===== src/rtl/ring_pkg.sv =====
// Shared constants for the ring-scanned 7-segment display mux: scan phases
// and segment codes ({g,f,e,d,c,b,a}, active high).
package ring_pkg;

  localparam logic [3:0] PH0 = 4'b1000;
  localparam logic [3:0] PH1 = 4'b0100;
  localparam logic [3:0] PH2 = 4'b0010;
  localparam logic [3:0] PH3 = 4'b0001;

  localparam logic [6:0] SEG_0 = 7'h3F;
  localparam logic [6:0] SEG_1 = 7'h06;
  localparam logic [6:0] SEG_2 = 7'h5B;
  localparam logic [6:0] SEG_3 = 7'h4F;
  localparam logic [6:0] SEG_4 = 7'h66;
  localparam logic [6:0] SEG_5 = 7'h6D;
  localparam logic [6:0] SEG_6 = 7'h7D;
  localparam logic [6:0] SEG_7 = 7'h07;
  localparam logic [6:0] SEG_8 = 7'h7F;
  localparam logic [6:0] SEG_9 = 7'h6F;
  localparam logic [6:0] SEG_A = 7'h77;
  localparam logic [6:0] SEG_B = 7'h7C;
  localparam logic [6:0] SEG_C = 7'h39;
  localparam logic [6:0] SEG_D = 7'h5E;
  localparam logic [6:0] SEG_E = 7'h79;
  localparam logic [6:0] SEG_F = 7'h71;

endpackage


===== src/rtl/hex7seg.sv =====
// Combinational hex digit to 7-segment decoder, segments active high.
module hex7seg
  import ring_pkg::*;
(
  input  logic [3:0] hex,
  output logic [6:0] seg
);

  always_comb begin
    seg = SEG_0;
    case (hex)
      4'h0: seg = SEG_0;
      4'h1: seg = SEG_1;
      4'h2: seg = SEG_2;
      4'h3: seg = SEG_3;
      4'h4: seg = SEG_4;
      4'h5: seg = SEG_5;
      4'h6: seg = SEG_6;
      4'h7: seg = SEG_7;
      4'h8: seg = SEG_8;
      4'h9: seg = SEG_9;
      4'hA: seg = SEG_A;
      4'hB: seg = SEG_B;
      4'hC: seg = SEG_C;
      4'hD: seg = SEG_D;
      4'hE: seg = SEG_E;
      4'hF: seg = SEG_F;
    endcase
  end

endmodule


===== src/rtl/ring_digit_mux.sv =====
// Double-buffered 4-digit display mux driven by an external one-hot scan ring;
// new data commits only at frame start. Macro RING_MUX_DP_EN adds decimal points.
module ring_digit_mux
  import ring_pkg::*;
#(
  parameter int BLANK_LEAD = 0
) (
  input  logic        CLK,
  input  logic        RESET,
  input  logic [3:0]  PHASE,
  input  logic [15:0] DIN,
  input  logic        LOAD,
`ifdef RING_MUX_DP_EN
  input  logic [3:0]  DP_IN,
  output logic        DP,
`endif
  output logic        READY,
  output logic [6:0]  SEG,
  output logic [3:0]  AN,
  output logic        ERR
);

  logic [15:0] pend_q, pend_d, act_q, act_d;
  logic        pend_vld_q, pend_vld_d;
  logic [6:0]  seg_q, seg_d;
  logic [3:0]  an_q, an_d;
  logic        err_q, err_d;
  logic        phase_ok, commit, load_acc, lead_zero, blank;
  logic [3:0]  digit, zero;
  logic [6:0]  dec_seg;
`ifdef RING_MUX_DP_EN
  logic [3:0]  pend_dp_q, pend_dp_d, act_dp_q, act_dp_d;
  logic        dp_q, dp_d;
`endif

  hex7seg u_dec (
    .hex (digit),
    .seg (dec_seg)
  );

  always_comb begin
    phase_ok   = (PHASE == PH0) || (PHASE == PH1) || (PHASE == PH2) || (PHASE == PH3);
    commit     = phase_ok && (PHASE == PH0) && pend_vld_q;
    load_acc   = LOAD && !pend_vld_q;
    pend_d     = load_acc ? DIN : pend_q;
    pend_vld_d = load_acc | (pend_vld_q & ~commit);
    // Decode from the post-commit value so digit 3 of a new frame is already new data.
    act_d      = commit ? pend_q : act_q;
    zero       = {act_d[15:12] == 4'h0, act_d[11:8] == 4'h0,
                  act_d[7:4] == 4'h0, act_d[3:0] == 4'h0};
    digit      = act_d[3:0];
    lead_zero  = 1'b0;
    if (PHASE == PH0) begin
      digit     = act_d[15:12];
      lead_zero = zero[3];
    end else if (PHASE == PH1) begin
      digit     = act_d[11:8];
      lead_zero = zero[3] & zero[2];
    end else if (PHASE == PH2) begin
      digit     = act_d[7:4];
      lead_zero = zero[3] & zero[2] & zero[1];
    end
    blank = (BLANK_LEAD != 0) && lead_zero;
    seg_d = (phase_ok && !blank) ? dec_seg : 7'h00;
    an_d  = phase_ok ? PHASE : 4'b0000;
    err_d = err_q | ~phase_ok;
  end

`ifdef RING_MUX_DP_EN
  always_comb begin
    pend_dp_d = load_acc ? DP_IN : pend_dp_q;
    act_dp_d  = commit ? pend_dp_q : act_dp_q;
    dp_d      = phase_ok && ((PHASE & act_dp_d) != 4'b0000);
  end

  always_ff @(posedge CLK) begin
    if (RESET) begin
      pend_dp_q <= 4'b0000;
      act_dp_q  <= 4'b0000;
      dp_q      <= 1'b0;
    end else begin
      pend_dp_q <= pend_dp_d;
      act_dp_q  <= act_dp_d;
      dp_q      <= dp_d;
    end
  end

  assign DP = dp_q;
`endif

  always_ff @(posedge CLK) begin
    if (RESET) begin
      pend_q     <= 16'h0000;
      pend_vld_q <= 1'b0;
      act_q      <= 16'h0000;
      seg_q      <= 7'h00;
      an_q       <= 4'b0000;
      err_q      <= 1'b0;
    end else begin
      pend_q     <= pend_d;
      pend_vld_q <= pend_vld_d;
      act_q      <= act_d;
      seg_q      <= seg_d;
      an_q       <= an_d;
      err_q      <= err_d;
    end
  end

  assign READY = ~pend_vld_q;
  assign SEG   = seg_q;
  assign AN    = an_q;
  assign ERR   = err_q;

endmodule


===== config.mk =====
export PLATFORM = ihp-sg13g2
export DESIGN_NAME = ring_digit_mux
export DESIGN_NICKNAME = d
export VERILOG_FILES = /design/src/rtl/ring_pkg.sv /design/src/rtl/hex7seg.sv /design/src/rtl/ring_digit_mux.sv
export SDC_FILE = /design/constraint.sdc
export NUM_CORES = 1
export LEC_CHECK = 0
export BUFFER_PORTS_ARGS = -buffer_cell sg13g2_buf_2
export CAP_MARGIN = 10
export CELL_PAD_IN_SITES_DETAIL_PLACEMENT = 1
export CELL_PAD_IN_SITES_GLOBAL_PLACEMENT = 2
export CORE_AREA = 22 22 118 139
export CTS_CLUSTER_SIZE = 6
export DETAILED_ROUTE_END_ITERATION = 8
export DIE_AREA = 0 0 140 161
export PLACE_DENSITY_LB_ADDON = 0.1
export SYNTH_ARGS = -nofsm -noshare
export SYNTH_HDL_FRONTEND = slang
export SYNTH_SLANG_ARGS = --single-unit

===== constraint.sdc =====
create_clock -name CLK -period 1.8 [get_ports CLK]
set_clock_uncertainty 0.1 [all_clocks]
set_input_delay 0.18 -clock CLK [delete_from_list [all_inputs] [get_ports CLK]]
set_output_delay 0.18 -clock CLK [all_outputs]
set_load 0.02 [all_outputs]

Word-level counts from Yosys, hierarchy flattened:

Memory sizes are Yosys's and may differ from the RTL's. A register that Yosys moved wholly into a read port is not among the register bits.
Index checks and enable logic that the tools add are counted.

* register bits after elaboration: 38
* bits in read-only memories: 112
* input bits: 23
* output and inout bits: 13
* memories: 1

Memory list
* (name not given): depth 16, width 7, read ports 1, clocked after memory_dff 1, wr ports 0, RTL line hex7seg.sv:11 `case (hex)`

* eq/ne operators: 4
* mux-type cells: 4
* bitwise operators: 6
* reduce and logical (&&, ||, !) cells: 8

Operator list (number)
* 16-bit 2-to-1 mux: 1
* 4-bit 2-to-1 mux: 3
* 4-bit by 1-bit == test with 1-bit output, second input constant: 1
* 4-bit by 2-bit == test with 1-bit output, second input constant: 1
* 4-bit by 3-bit == test with 1-bit output, second input constant: 1
* 4-bit == test, second input constant: 1
* 1-bit logical AND: 3
* 1-bit logical OR: 3
* 1-bit inverter: 3
* 1-bit OR: 2
* 2-bit OR reduction: 1
* 1-bit bitwise AND: 1
* 1-bit logical NOT: 1

Logic depth before layout (Yosys ltp):

Gate-level depths: netlist (run 1).

* depth after elaboration: 10
* mapped depth: 9
* gate-level depth less buffers: 7

Hierarchy:

Synthesis (run 1) repeated with hierarchy kept, for this count alone.

* cells, all modules: 261
* area, all modules: 4336.3 µm²

Modules (own cells, without submodules)
* ring_digit_mux: times used 1, cells an instance 228, area an instance 3953.5 µm², seq. area each 2204.5 µm²
* hex7seg: times used 1, cells an instance 33, area an instance 382.8 µm², seq. area each 0.0 µm²

Least setup slack after synthesis (run 1):

Ideal clock, no wire load.

* kind: input -> register
* start point: input PHASE[2]
* end point: register seg_q[5] (netlist: SEG[5])
* data arrival time: 1.071 ns
* slack: 0.491 ns
* stages: 7
* cell sequence: or4_1 -> buf_4 -> mux2_1 -> a21oi_2 -> nor2b_2 -> o21ai_1 -> a221oi_1

* longest elaborated chain between the ends: 10
* elaborated cells between the ends (all ways): 15
* those cells by class: eq/ne: 4; mux: 4; bitwise: 1; reduce/logical: 6

Ends and longest elaborated chain
* from (decl): RTL line ring_digit_mux.sv:10 `input logic [3:0] PHASE,`
* 4-bit == test / 4-bit by 3-bit == test with 1-bit output (equally long branches)
* 1-bit logical OR (3 in a row): RTL line ring_digit_mux.sv:42 `phase_ok = (PHASE == PH0) || (PHASE == PH1) || (PHASE == PH2) || (PHASE == PH3);`
* 1-bit logical AND (2 in a row): RTL line ring_digit_mux.sv:43 `commit = phase_ok && (PHASE == PH0) && pend_vld_q;`
* 16-bit 2-to-1 mux: RTL line ring_digit_mux.sv:48 `act_d = commit ? pend_q : act_q;`
* 4-bit 2-to-1 mux: RTL line ring_digit_mux.sv:59 `end else if (PHASE == PH2) begin`
* 4-bit 2-to-1 mux: RTL line ring_digit_mux.sv:56 `end else if (PHASE == PH1) begin`
* 4-bit 2-to-1 mux: RTL line ring_digit_mux.sv:53 `if (PHASE == PH0) begin`
* to (decl): RTL line ring_digit_mux.sv:25 `logic [6:0] seg_q, seg_d;`

Parallel ways exist; a longest one is shown, timed or not.
A chain may end at the register's enable or synchronous reset.

Worst setup path after layout (run 1):

* start point: input PHASE[1]
* end point: register seg_q[6] (netlist: SEG[6])

Same word-level chain as after synthesis.

==> results of run 1 <==
[what timing repair did]
| item | CTS | global route |
|---|---|---|
| endpoints found under the hold margin | 9 | 7 |
| hold buffers | 9 | 7 |
| setup endpoints to repair | 0 | 0 |
[how the worst min path moves through the flow]
stage | to | slack, ns | from | depth (start not counted)
finish | AN[0] | 0.02 | PHASE[0] | 2
global route | pend_vld_q | 0.0005 | LOAD | 3
CTS | pend_q[15] | 0.00002 | DIN[15] | 3
detailed placement | act_q[5] | 0.19 | pend_q[5] | 2
global placement | act_q[1] | 0.18 | pend_q[1] | 2
floorplan | AN[1] | 0.16 | PHASE[1] | 2
[flip-flops by register name (all words and copies together), names as in the netlist]
signal      cells
AN              4
ERR             1
SEG             7
act_q          16
pend_q         16
pend_vld_q      1
[synthesized netlist by cell type, types with 3 or more instances]
cell,count,area share
sg13g2_nand2_1,68,0.13
sg13g2_dfrbpq_1,45,0.56
sg13g2_a21oi_1,36,0.083
sg13g2_o21ai_1,11,0.025
sg13g2_buf_1,10,0.018
sg13g2_nor2_1,9,0.017
sg13g2_mux2_1,8,0.037
sg13g2_inv_1,7,0.0097
sg13g2_a221oi_1,6,0.022
sg13g2_and2_1,4,0.0092
sg13g2_nand2b_1,4,0.0092
sg13g2_a21oi_2,3,0.011
sg13g2_a22oi_1,3,0.0083
sg13g2_nor2b_1,3,0.0069
[layer usage]
layer	up-vias	share of wire	wire [um]	global-route usage
Metal5	-	0	0	0
Metal4	0	0.0012	9	0
Metal3	4	0.40	2930	0.0687
Metal2	784	0.60	4350	0.131
Metal1	1004	-	-	-
[final cells by class]
type / instances / area, um2 / area share
Sequential cell: 45 / 2200 / 0.440
Inverter: 9 / 56.2 / 0.0112
Multi-Input combinational cell: 169 / 1560 / 0.312
Timing Repair Buffer: 69 / 713 / 0.142
Tie cell: 45 / 327 / 0.0652
Clock buffer: 9 / 131 / 0.0261
Clock inverter: 3 / 16.3 / 0.00326
[per-stage QoR]
step	util	hold WS, ns	power [uW]	cells	setup WS, ns
final	0.462	0.0248	1960	349	0.118
after global routing	0.462	0.000507	2050	349	0.0290
after CTS	0.452	0.0000175	1980	342	0.319
after detailed placement	0.425	0.187	1540	321	0.234
after global placement	0.425	0.180	1540	321	0.260
after floorplan	-	0.156	1490	281	0.491
[critical path, stage by stage]
cell	delay, ns
sg13g2_dlygate4sd3_1	0.35
sg13g2_buf_2	0.11
sg13g2_inv_4	0.03
sg13g2_or4_1	0.26
sg13g2_mux2_1	0.16
sg13g2_o21ai_1	0.08
sg13g2_buf_1	0.17
sg13g2_buf_1	0.14
sg13g2_nor2_1	0.06
sg13g2_a221oi_1	0.15
[logic make-up (layout without fill, tap and decap cells)]
family | after synthesis | count (layout) | share of synthesized area
AOI/OAI and AO/OA | 60 | 60 | 0.153
xor gates and xnor gates | 3 | 3 | 0.0111
buffers and inverters | 22 | 90 | 0.0410
DFF | 45 | 45 | 0.560
muxes | 8 | 8 | 0.0369
other | 1 | 45 | 0.00184
and+or+nand+nor | 98 | 98 | 0.196
[power breakdown]
| part | switching, uW | internal (uW) |
|---|---|---|
| Combinational | 76.5 | 67.0 |
| Clock | 230 | 189 |
| Sequential | 11.2 | 1390 |
==> parameters.txt, run 1 <==
Parameter                              Value

Clocking
  Buffers inserted during post-CTS setup optimization    0
  Clock root buffer    sg13g2_buf_4
  Clk slew on worst S/H paths    roughly 0.050 ns
  Clock Latency Late Sink    about 0.24 ns
  Post-cts gate resize count    0
  Cts bufs inserted    9
  Deepest clock path buffer count    2
  CTS tree    done
  TritonCTS Sinks    45
  H-tree levels    3

STA
  Setup violators final    0
  Pins over their fanout limit    0
  Final-layout setup total negative slack    0 ns
  Transition time at the pin with the least slew margin    about 0.27 ns
  Total count of max-transition violations in the final report    0
  Slew headroom    0.891
  Fin crit share    0.934
  RSZ-0062 raised after global routing    no
  Final min period    1.68 ns
  Final Hold Fails    0
  Achievable frequency    roughly 600 MHz

Route
  Antenna Nets Post-Route    0
  DR vias    between 1,500 and 2,000
  DRT Wirelength    ~7300 um
  # DRC    0
  Initial DRC Count    between 100 and 150
  Detailed Routing Iterations Pass 1    4
  Routed vias/inst    around 5
  Wirelength per Cell    between 20 and 25 um

Final layout
  Nets    371
  Commonest non-fill, non-tap cells in the layout    68 x sg13g2_nand2_1, 45 x sg13g2_dfrbpq_1, 45 x sg13g2_tiehi, 37 x sg13g2_buf_2, 36 x sg13g2_a21oi_1
  Final antenna diode count    0
  Finished layout cell area    between 5000 and 6000 um2
  Leading cell type in the layout, fill and taps excluded    sg13g2_nand2_1
  Area growth syn-to-layout    27.3%
  Layout cell share with drive strength beyond 1    0.155
  Fillers    between 700 and 800

Setup path
  Flop2flop setup slack    approximately 0.33 ns
  Sort of element at the start of the critical path    primary input
  Data arrival, critical path    between 1.5 and 2 ns
  Worst r2r path cells    8
  Crit Reg-Reg Startpoint    pend_vld_q
  CP Class    primary input to flip-flop
  Worst setup path startpoint    PHASE[1]
  Nature of the critical path endpoint    flip-flop
  Largest fanout of any net on the critical path    8
  Worst Path Required    1.80 ns
  Endpoint of the worst register-to-register path    SEG[3]
  Crit path capture    SEG[6]

Global route
  Gr ovfl total    0
  First-pass GRT wire length    ~12,000 um
  Pin count of the biggest net entering global routing    9
  Tot GR Track Use    0.0481
  Vias in the first global route    approximately 2,000
  Number of antenna violations at the first check in global routing    0

Synth
  Avg Inst Size Synth    ~17 um2
  Synthesized netlist cell count    between 200 and 250
  Number of register bits inferred by synthesis    45
  Sequential area share after synthesis    0.560
  Count of different cell masters after synthesis    29
  Post-Synthesis Cell Area    between 3000 and 4000 um2
  Top flip-flop cell by instance count after synthesis    sg13g2_dfrbpq_1
  Number of warnings issued by yosys    1

Die
  Row cnt    30
  Chip height    around 160 um
  Starting density of the core    0.363
  CORE AREA    between 10,000 and 15,000 um2
  Floorplan die area    22,500 um2
  Tap Cells    0
  I/O pin count    36
  Horizontal die dimension    140 um

Hold path
  Class of the tightest hold or removal check    primary input to flip-flop

Placement
  Total half-perimeter wirelength after legalization and detailed placement    around 5700 um
  Port Buffer Count    35
  Global placement routability congestion    between 0.5 and 0.6
  Cell area reported after detailed placement    approximately 4600 um2

Power and ir drop
  Worst vdd rail ir drop    2430 uV
  Leakage component of the power    0.357 uW
  Power density normalized to cell area    about 390 nW/um2

Run
  Max Cap Violations    0

Run status
  Result of the run    finished clean
Note: power is estimated with default switching activity, not from simulation.
==> run 2, diff against run 1 <==
==> constraint.sdc (replaced) <==
create_clock -name CLK -period 1.81 [get_ports CLK]
set_clock_uncertainty 0.1 [all_clocks]
set_input_delay 0.181 -clock CLK [delete_from_list [all_inputs] [get_ports CLK]]
set_output_delay 0.181 -clock CLK [all_outputs]
set_load 0.02 [all_outputs]
==> parameters.txt, run 2 (same netlist as run 1, synthesis figures left out) <==
Parameter                              Value

Hold path
  Hold path endpoint    pend_q[13]
  Number of cells traversed by the worst hold path    3 (+1)
  Class of the tightest hold or removal check    primary input to flip-flop
  Worst hold start    DIN[13]

STA
  Pins over their fanout limit    0 (unchanged)
  Setup violators final    0 (unchanged)
  Transition time at the pin with the least slew margin    0.285 ns (+0.0126 ns)
  Worst hold-check slack    0.0187 ns (-0.00606 ns)
  RSZ-0062 raised after global routing    no
  Final Hold Fails    0 (unchanged)
  Slew headroom    0.886 (-0.00502)
  Achievable frequency    593 MHz
  Final min period    approximately 1.7 ns
  Total count of max-transition violations in the final report    0 (unchanged)
  Final-layout setup total negative slack    0 ns (unchanged)
  Fin crit share    0.932

Final layout
  Register area    2200 um2 (unchanged)
  Area growth syn-to-layout    26.0%
  Final core utilization    0.458 (-0.00486)
  Fillers    759 (+0.13%)
  Nets    368 (-0.81%)
  Final antenna diode count    0 (unchanged)
  Commonest non-fill, non-tap cells in the layout    68 x sg13g2_nand2_1, 45 x sg13g2_dfrbpq_1, 45 x sg13g2_tiehi, 36 x sg13g2_a21oi_1, 35 x sg13g2_buf_2
  Multi-input gate area in the final layout    1560 um2 (unchanged)
  Finished layout cell area    4960 um2 (-1.1%)
  Layout cell share with drive strength beyond 1    0.150 (-0.00444)
  Leading cell type in the layout, fill and taps excluded    sg13g2_nand2_1

Global route
  Pin count of the biggest net entering global routing    9 (unchanged)
  First-pass GRT wire length    11,500 um (-2.6%)
  Vias in the first global route    1,907 (-4.2%)
  Tot GR Track Use    0.0472 (-0.000899)
  Gr ovfl total    0 (unchanged)
  Number of antenna violations at the first check in global routing    0 (unchanged)

Route
  DR vias    1,746 (-2.6%)
  Wirelength per Cell    20.9 um (about the same)
  Top metal layer carrying routed signals    Metal4
  DRT Wirelength    7230 um (-0.85%)
  Metal4 WL post-DR    31 um (+240%)
  Routed Metal3 length    2920 um (-0.24%)
  DRT Metal2 WL    4270 um (-1.8%)
  Detailed Routing Iterations Pass 1    4 (unchanged)
  Antenna Nets Post-Route    0 (unchanged)
  Initial DRC Count    82 (-25%)
  Routed vias/inst    5.05 (-1.7%)
  # DRC    0 (unchanged)

Setup path
  Nature of the critical path endpoint    flip-flop
  Largest fanout of any net on the critical path    6 (-2)
  Worst r2r path cells    8 (unchanged)
  Sort of element at the start of the critical path    primary input
  Delay of the slowest critical-path stage    0.35 ns (about the same)
  CP Class    primary input to flip-flop
  Master of the slowest instance on the critical path    sg13g2_dlygate4sd3_1
  Crit Reg-Reg Startpoint    pend_vld_q
  Crit path cell chain    dlygate4sd3_1 > buf_2 > inv_4 > or4_1 > mux2_1 > a21oi_2 > buf_1 > nand2_1 > o21ai_1 > a221oi_1
  Data arrival, critical path    1.69 ns (about the same)
  Worst setup path startpoint    PHASE[1]
  Flop2flop setup slack    0.33 ns (about the same)
  Endpoint of the worst register-to-register path    SEG[3]
  Worst Path Required    1.82 ns (+0.02 ns)

Clocking
  Clock Latency Late Sink    0.24 ns (about the same)
  TritonCTS Sinks    45 (unchanged)
  Clock root buffer    sg13g2_buf_4
  CTS tree    done
  Clk slew on worst S/H paths    0.04 ns (about the same)
  H-tree levels    3 (unchanged)
  Cts bufs inserted    9 (unchanged)
  Deepest clock path buffer count    2 (unchanged)

Placement
  Port Buffer Count    35 (unchanged)
  Global placement routability congestion    0.510 (-0.14%)
  Cell area reported after detailed placement    4600 um2 (about the same)
  Total half-perimeter wirelength after legalization and detailed placement    5680 um (-0.28%)

Power and ir drop
  Worst vdd rail ir drop    5560 uV (+130%)
  Power density normalized to cell area    392 nW/um2 (about the same)
  Net Switching    312 uW (-1.9%)
  Leakage component of the power    0.361 uW (+1.2%)
  Internal Power    1630 uW (-0.78%)
  Clk network pwr share    0.212 (-0.002)
  Combinational group share of total power    0.071 (-0.002)
  Switching share of power    0.160 (-0.00151)
  Relative contribution of sequential cells to total power    0.717 (+0.004)

Die
  Chip height    161 um (unchanged)
  I/O pin count    36 (unchanged)
  Floorplan die area    22,500 um2 (unchanged)
  Horizontal die dimension    140 um (unchanged)
  Starting density of the core    0.363 (unchanged)
  Row cnt    30 (unchanged)
  Tap Cells    0 (unchanged)
  CORE AREA    10,800 um2 (unchanged)

Run status
  Result of the run    finished clean

Run
  Max Cap Violations    0 (unchanged)
-- run 2: changes by cell type in the layout (fill, tap and decap cells not counted) --
cell,before,now
sg13g2_buf_1,16,18
sg13g2_buf_2,37,35
sg13g2_dlygate4sd3_1,16,13
-- run 2: critical path, delay by kind of cell --
| kind | cells | cell delay [ns] |
|---|---|---|
| AOI/OAI and AO/OA | 3 | 0.34 |
| buffers and inverters | 4 | 0.64 |
| muxes | 1 | 0.17 |
| and+or+nand+nor | 2 | 0.36 |
-- run 2: area by class of cell --
class,instances,area share
multi-input cells,169,0.315
flip-flops and latches,45,0.445
clock buffers,9,0.0264
clock inverters,3,0.00329
repair buffers,66,0.133
tie cells,45,0.0659
inverters,9,0.0113
-- run 2: power groups by stage --
| stage | clock (uW) | combinational, uW | sequential, uW |
|---|---|---|---|
| final | 413 | 139 | 1390 |
| after global routing | 469 | 156 | 1390 |
| after CTS | 435 | 125 | 1390 |
| after detailed placement | 0 | 123 | 1410 |
| after global placement | 0 | 121 | 1410 |
| after floorplan | 0 | 69.0 | 1410 |
-- run 2: worst max-delay path by stage --
stage              to  slack (ns)  cells past startpoint
3_5_place_dp   SEG[3]        0.23                      9
5_1_grt        SEG[3]        0.04                     10
4_1_cts        SEG[3]        0.13                     10
2_1_floorplan  SEG[5]        0.50                      7
6_report       SEG[3]        0.12                     10
3_3_place_gp   SEG[5]        0.28                      7
-- run 2: per-layer routing --
metal	track usage	up-vias
Metal5	0	-
Metal4	0	0
Metal3	0.0683	12
Metal2	0.128	733
Metal1	-	1001
-- run 2: metrics by stage --
| stage | power (uW) | setup slack, ns | std cells |
|---|---|---|---|
| 3_3_place_gp | 1530 | 0.276 | 321 |
| 6_report | 1940 | 0.123 | 346 |
| 2_1_floorplan | 1480 | 0.500 | 281 |
| 3_5_place_dp | 1530 | 0.232 | 321 |
| 5_1_grt | 2020 | 0.0441 | 346 |
| 4_1_cts | 1950 | 0.132 | 335 |
-- run 2: repair_timing --
item / CTS / global route
setup buffers: 0 / 0
setup endpoints to repair: 0 / 0
gates resized for setup: 0 / 0
hold buffers: 2 / 11
hold endpoints to repair: 2 / 11
==> run 3, diff against run 2 <==
--- a/config.mk
+++ b/config.mk
@@ -9,11 +9,12 @@
 export CAP_MARGIN = 10
 export CELL_PAD_IN_SITES_DETAIL_PLACEMENT = 1
 export CELL_PAD_IN_SITES_GLOBAL_PLACEMENT = 2
-export CORE_AREA = 22 22 118 139
+export CORE_AREA = 22 22 121 144
 export CTS_CLUSTER_SIZE = 6
 export DETAILED_ROUTE_END_ITERATION = 8
-export DIE_AREA = 0 0 140 161
+export DIE_AREA = 0 0 143 166
 export PLACE_DENSITY_LB_ADDON = 0.1
 export SYNTH_ARGS = -nofsm -noshare
 export SYNTH_HDL_FRONTEND = slang
+export SYNTH_HIERARCHICAL = 1
 export SYNTH_SLANG_ARGS = --single-unit
==> parameters.txt, run 3 <==
Parameter                              Value

Final layout
  Layout cell share with drive strength beyond 1    0.196 (+0.0453)
  Leading cell type in the layout, fill and taps excluded    sg13g2_nand2_1
  Commonest non-fill, non-tap cells in the layout    63 x sg13g2_nand2_1, 45 x sg13g2_dfrbpq_1, 45 x sg13g2_tiehi, 36 x sg13g2_buf_2, 29 x sg13g2_a21oi_1
  Finished layout cell area    5070 um2 (+2.4%)
  Final cell count without fillers    363 (+4.9%)
  Nets    385 (+4.6%)
  Final antenna diode count    0 (unchanged)
  Area growth syn-to-layout    17.0%

STA
  Total count of max-transition violations in the final report    0 (unchanged)
  RSZ-0062 raised after global routing    no
  Final min period    1.66 ns (-0.0250 ns)
  Achievable frequency    602 MHz (+1.5%)
  Slew headroom    0.888 (+0.00212)
  Final Hold Fails    0 (unchanged)
  Setup violators final    0 (unchanged)
  Final-layout setup total negative slack    0 ns (unchanged)
  Fin crit share    0.918 (-0.0138)
  Transition time at the pin with the least slew margin    0.280 ns (-0.00532 ns)
  Final setup slack of the worst path    0.148 ns (+0.0250 ns)
  Pins over their fanout limit    0 (unchanged)

Synth
  Synthesized netlist cell count    261 (+10%)
  Avg Inst Size Synth    16.6 um2 (about the same)
  Sequential area share after synthesis    0.508 (-0.0518)
  Fraction of synthesized cell area taken by the top area cell type    0.508 (-0.0518)
  Top flip-flop cell by instance count after synthesis    sg13g2_dfrbpq_1
  Number of warnings issued by yosys    4 (+3)
  Synth cell count leaders    63 x sg13g2_nand2_1, 45 x sg13g2_dfrbpq_1, 29 x sg13g2_a21oi_1
  Post-Synthesis Cell Area    4340 um2 (+10%)
  Most instantiated library cell after synthesis    sg13g2_nand2_1
  Most area-hungry cell type in the Yosys netlist    sg13g2_dfrbpq_1
  Number of register bits inferred by synthesis    45 (unchanged)
  Biggest area contributors in the synthesized netlist    sg13g2_dfrbpq_1 51%, sg13g2_nand2_1 11%, sg13g2_a21oi_1 6.1%, sg13g2_a21oi_2 3.3%, sg13g2_a221oi_1 2.3%
  Count of different cell masters after synthesis    34 (+17%)

Clocking
  Clk slew on worst S/H paths    0.05 ns (about the same)
  CTS tree    done
  TritonCTS Sinks    45 (unchanged)
  Post-cts gate resize count    0 (unchanged)
  Deepest clock path buffer count    2 (unchanged)
  H-tree levels    3 (unchanged)
  Clock Latency Late Sink    0.23 ns (about the same)
  Cts bufs inserted    9 (unchanged)
  Clock root buffer    sg13g2_buf_4
  Buffers inserted during post-CTS setup optimization    0 (unchanged)

Power and ir drop
  Leakage component of the power    0.413 uW (+14%)
  Worst vdd rail ir drop    15,500 uV (+180%)
  Power density normalized to cell area    391 nW/um2 (-0.20%)
  Power after layout    1990 uW (+2.2%)

Setup path
  Worst Path Required    1.83 ns (about the same)
  Sort of element at the start of the critical path    flip-flop
  Nature of the critical path endpoint    flip-flop
  Largest fanout of any net on the critical path    7 (+1)
  Master of the slowest instance on the critical path    sg13g2_dfrbpq_1
  Delay of the slowest critical-path stage    0.26 ns (-0.09 ns)
  CP Class    flip-flop to flip-flop
  Most common cell type on the critical path    sg13g2_a221oi_1
  Data arrival, critical path    1.68 ns (about the same)
  Crit path cell chain    mux2_1 > or4_1 > a22oi_1 > a221oi_1 > buf_1 > inv_1 > nor2_1 > a221oi_1 > and2_1

Route
  DRT Wirelength    8220 um (+14%)
  DRT Metal2 WL    4850 um (+14%)
  Antenna Nets Post-Route    0 (unchanged)
  Initial DRC Count    87 (+6.1%)
  DR vias    1,909 (+9.3%)
  Detailed Routing Iterations Pass 1    4 (unchanged)
  Top metal layer carrying routed signals    Metal4
  Routed Metal3 length    3300 um (+13%)
  Metal4 WL post-DR    72 um (+130%)
  Wirelength per Cell    22.7 um (+8.5%)
  # DRC    0 (unchanged)
  Routed vias/inst    5.26 (+4.2%)

Die
  I/O pin count    36 (unchanged)
  CORE AREA    12,000 um2 (+10%)
  Starting density of the core    0.363 (-0.000756)
  Horizontal die dimension    143 um (+2.1%)
  Chip height    166 um (+3.1%)
  Floorplan die area    23,700 um2 (+5.3%)
  Tap Cells    0 (unchanged)
  Row cnt    32 (+6.7%)

Placement
  Cell area reported after detailed placement    4880 um2 (+6.1%)
  Total half-perimeter wirelength after legalization and detailed placement    6250 um (+10%)
  Port Buffer Count    35 (unchanged)
  Global placement routability congestion    0.482 (-5.5%)
  Worst setup slack after placement    0.122 ns (-0.110 ns)
  Placed instance count    348 (+8.4%)

Global route
  Number of antenna violations at the first check in global routing    0 (unchanged)
  Tot GR Track Use    0.0500 (+0.00275)
  First-pass GRT wire length    13,200 um (+15%)
  Vias in the first global route    2,085 (+9.3%)
  Pin count of the biggest net entering global routing    9 (unchanged)
  Gr ovfl total    0 (unchanged)

Run
  Max Cap Violations    0 (unchanged)

Run status
  Result of the run    finished clean

Hold path
  Class of the tightest hold or removal check    primary input to flip-flop
-- run 3: cell types whose count changed after synthesis, moves of 3 or more --
| cell | previous run | this run |
|---|---|---|
| sg13g2_nand2_2 | 0 | 9 |
| sg13g2_a21oi_1 | 36 | 29 |
| sg13g2_a21oi_2 | 3 | 10 |
| sg13g2_and2_1 | 4 | 11 |
| sg13g2_mux2_1 | 8 | 2 |
| sg13g2_nand2_1 | 68 | 63 |
| sg13g2_buf_8 | 0 | 4 |
| sg13g2_o21ai_1 | 11 | 7 |
| sg13g2_buf_1 | 10 | 7 |
| sg13g2_nand2b_1 | 4 | 7 |
| sg13g2_nor4_1 | 0 | 3 |
-- run 3: per-stage QoR --
step	hold WS (ns)	util
global placement	0.175	0.408
detailed placement	0.183	0.408
global route	0.00490	0.424
floorplan	0.173	-
finish	0.0178	0.424
CTS	0.00423	0.420
-- run 3: worst paths after layout --
kind | from | to | slack [ns] | cells after the start
min | DIN[10] | pend_q[10] | 0.02 | 3
min reg2reg | pend_q[11] | act_q[11] | 0.19 | 2
max reg2reg | pend_vld_q | SEG[1] | 0.15 | 9
max | pend_vld_q | SEG[1] | 0.15 | 9
-- run 3: cells by family (layout without fill, tap and decap cells) --
family / count (synthesis) / count (layout) / share of synthesized area
buffers and inverters: 26 / 84 / 0.0782
other: 1 / 45 / 0.00167
AOI/OAI and AO/OA: 57 / 57 / 0.142
and+or+nand+nor: 126 / 126 / 0.248
muxes: 2 / 2 / 0.00837
xor gates and xnor gates: 4 / 4 / 0.0134
DFF: 45 / 45 / 0.508
-- run 3: layout make-up --
cell class | instances | area, um2
multi-input combinational | 189 | 1790
timing repair buffer | 63 | 550
sequential | 45 | 2200
tie | 45 | 327
clock buffer | 9 | 131
clock inverter | 3 | 16.3
inverter | 9 | 61.7
fill | 870 | 6890
-- run 3: per-layer routing --
layer | GRT usage | vias up
Metal5 | 0 | -
Metal4 | 0 | 0
Metal3 | 0.0705 | 16
Metal2 | 0.136 | 833
Metal1 | - | 1060
-- run 3: power by group --
part	switching, uW	internal [uW]	total, uW
combinational	106	71.2	178
sequential	11.8	1380	1390
clock	228	188	416
-- run 3: worst max-delay path, delay by kind of cell (launching register included) --
family,cells,cell delay [ns]
and+or+nand+nor,3,0.36
buffers and inverters,2,0.25
AOI/OAI and AO/OA,3,0.36
DFF,1,0.26
muxes,1,0.21
-- run 3: what timing repair did --
item / in CTS / in global routing
setup endpoints to repair: 0 / 0
endpoints found under the hold margin: 0 / 3
hold buffers: 0 / 3
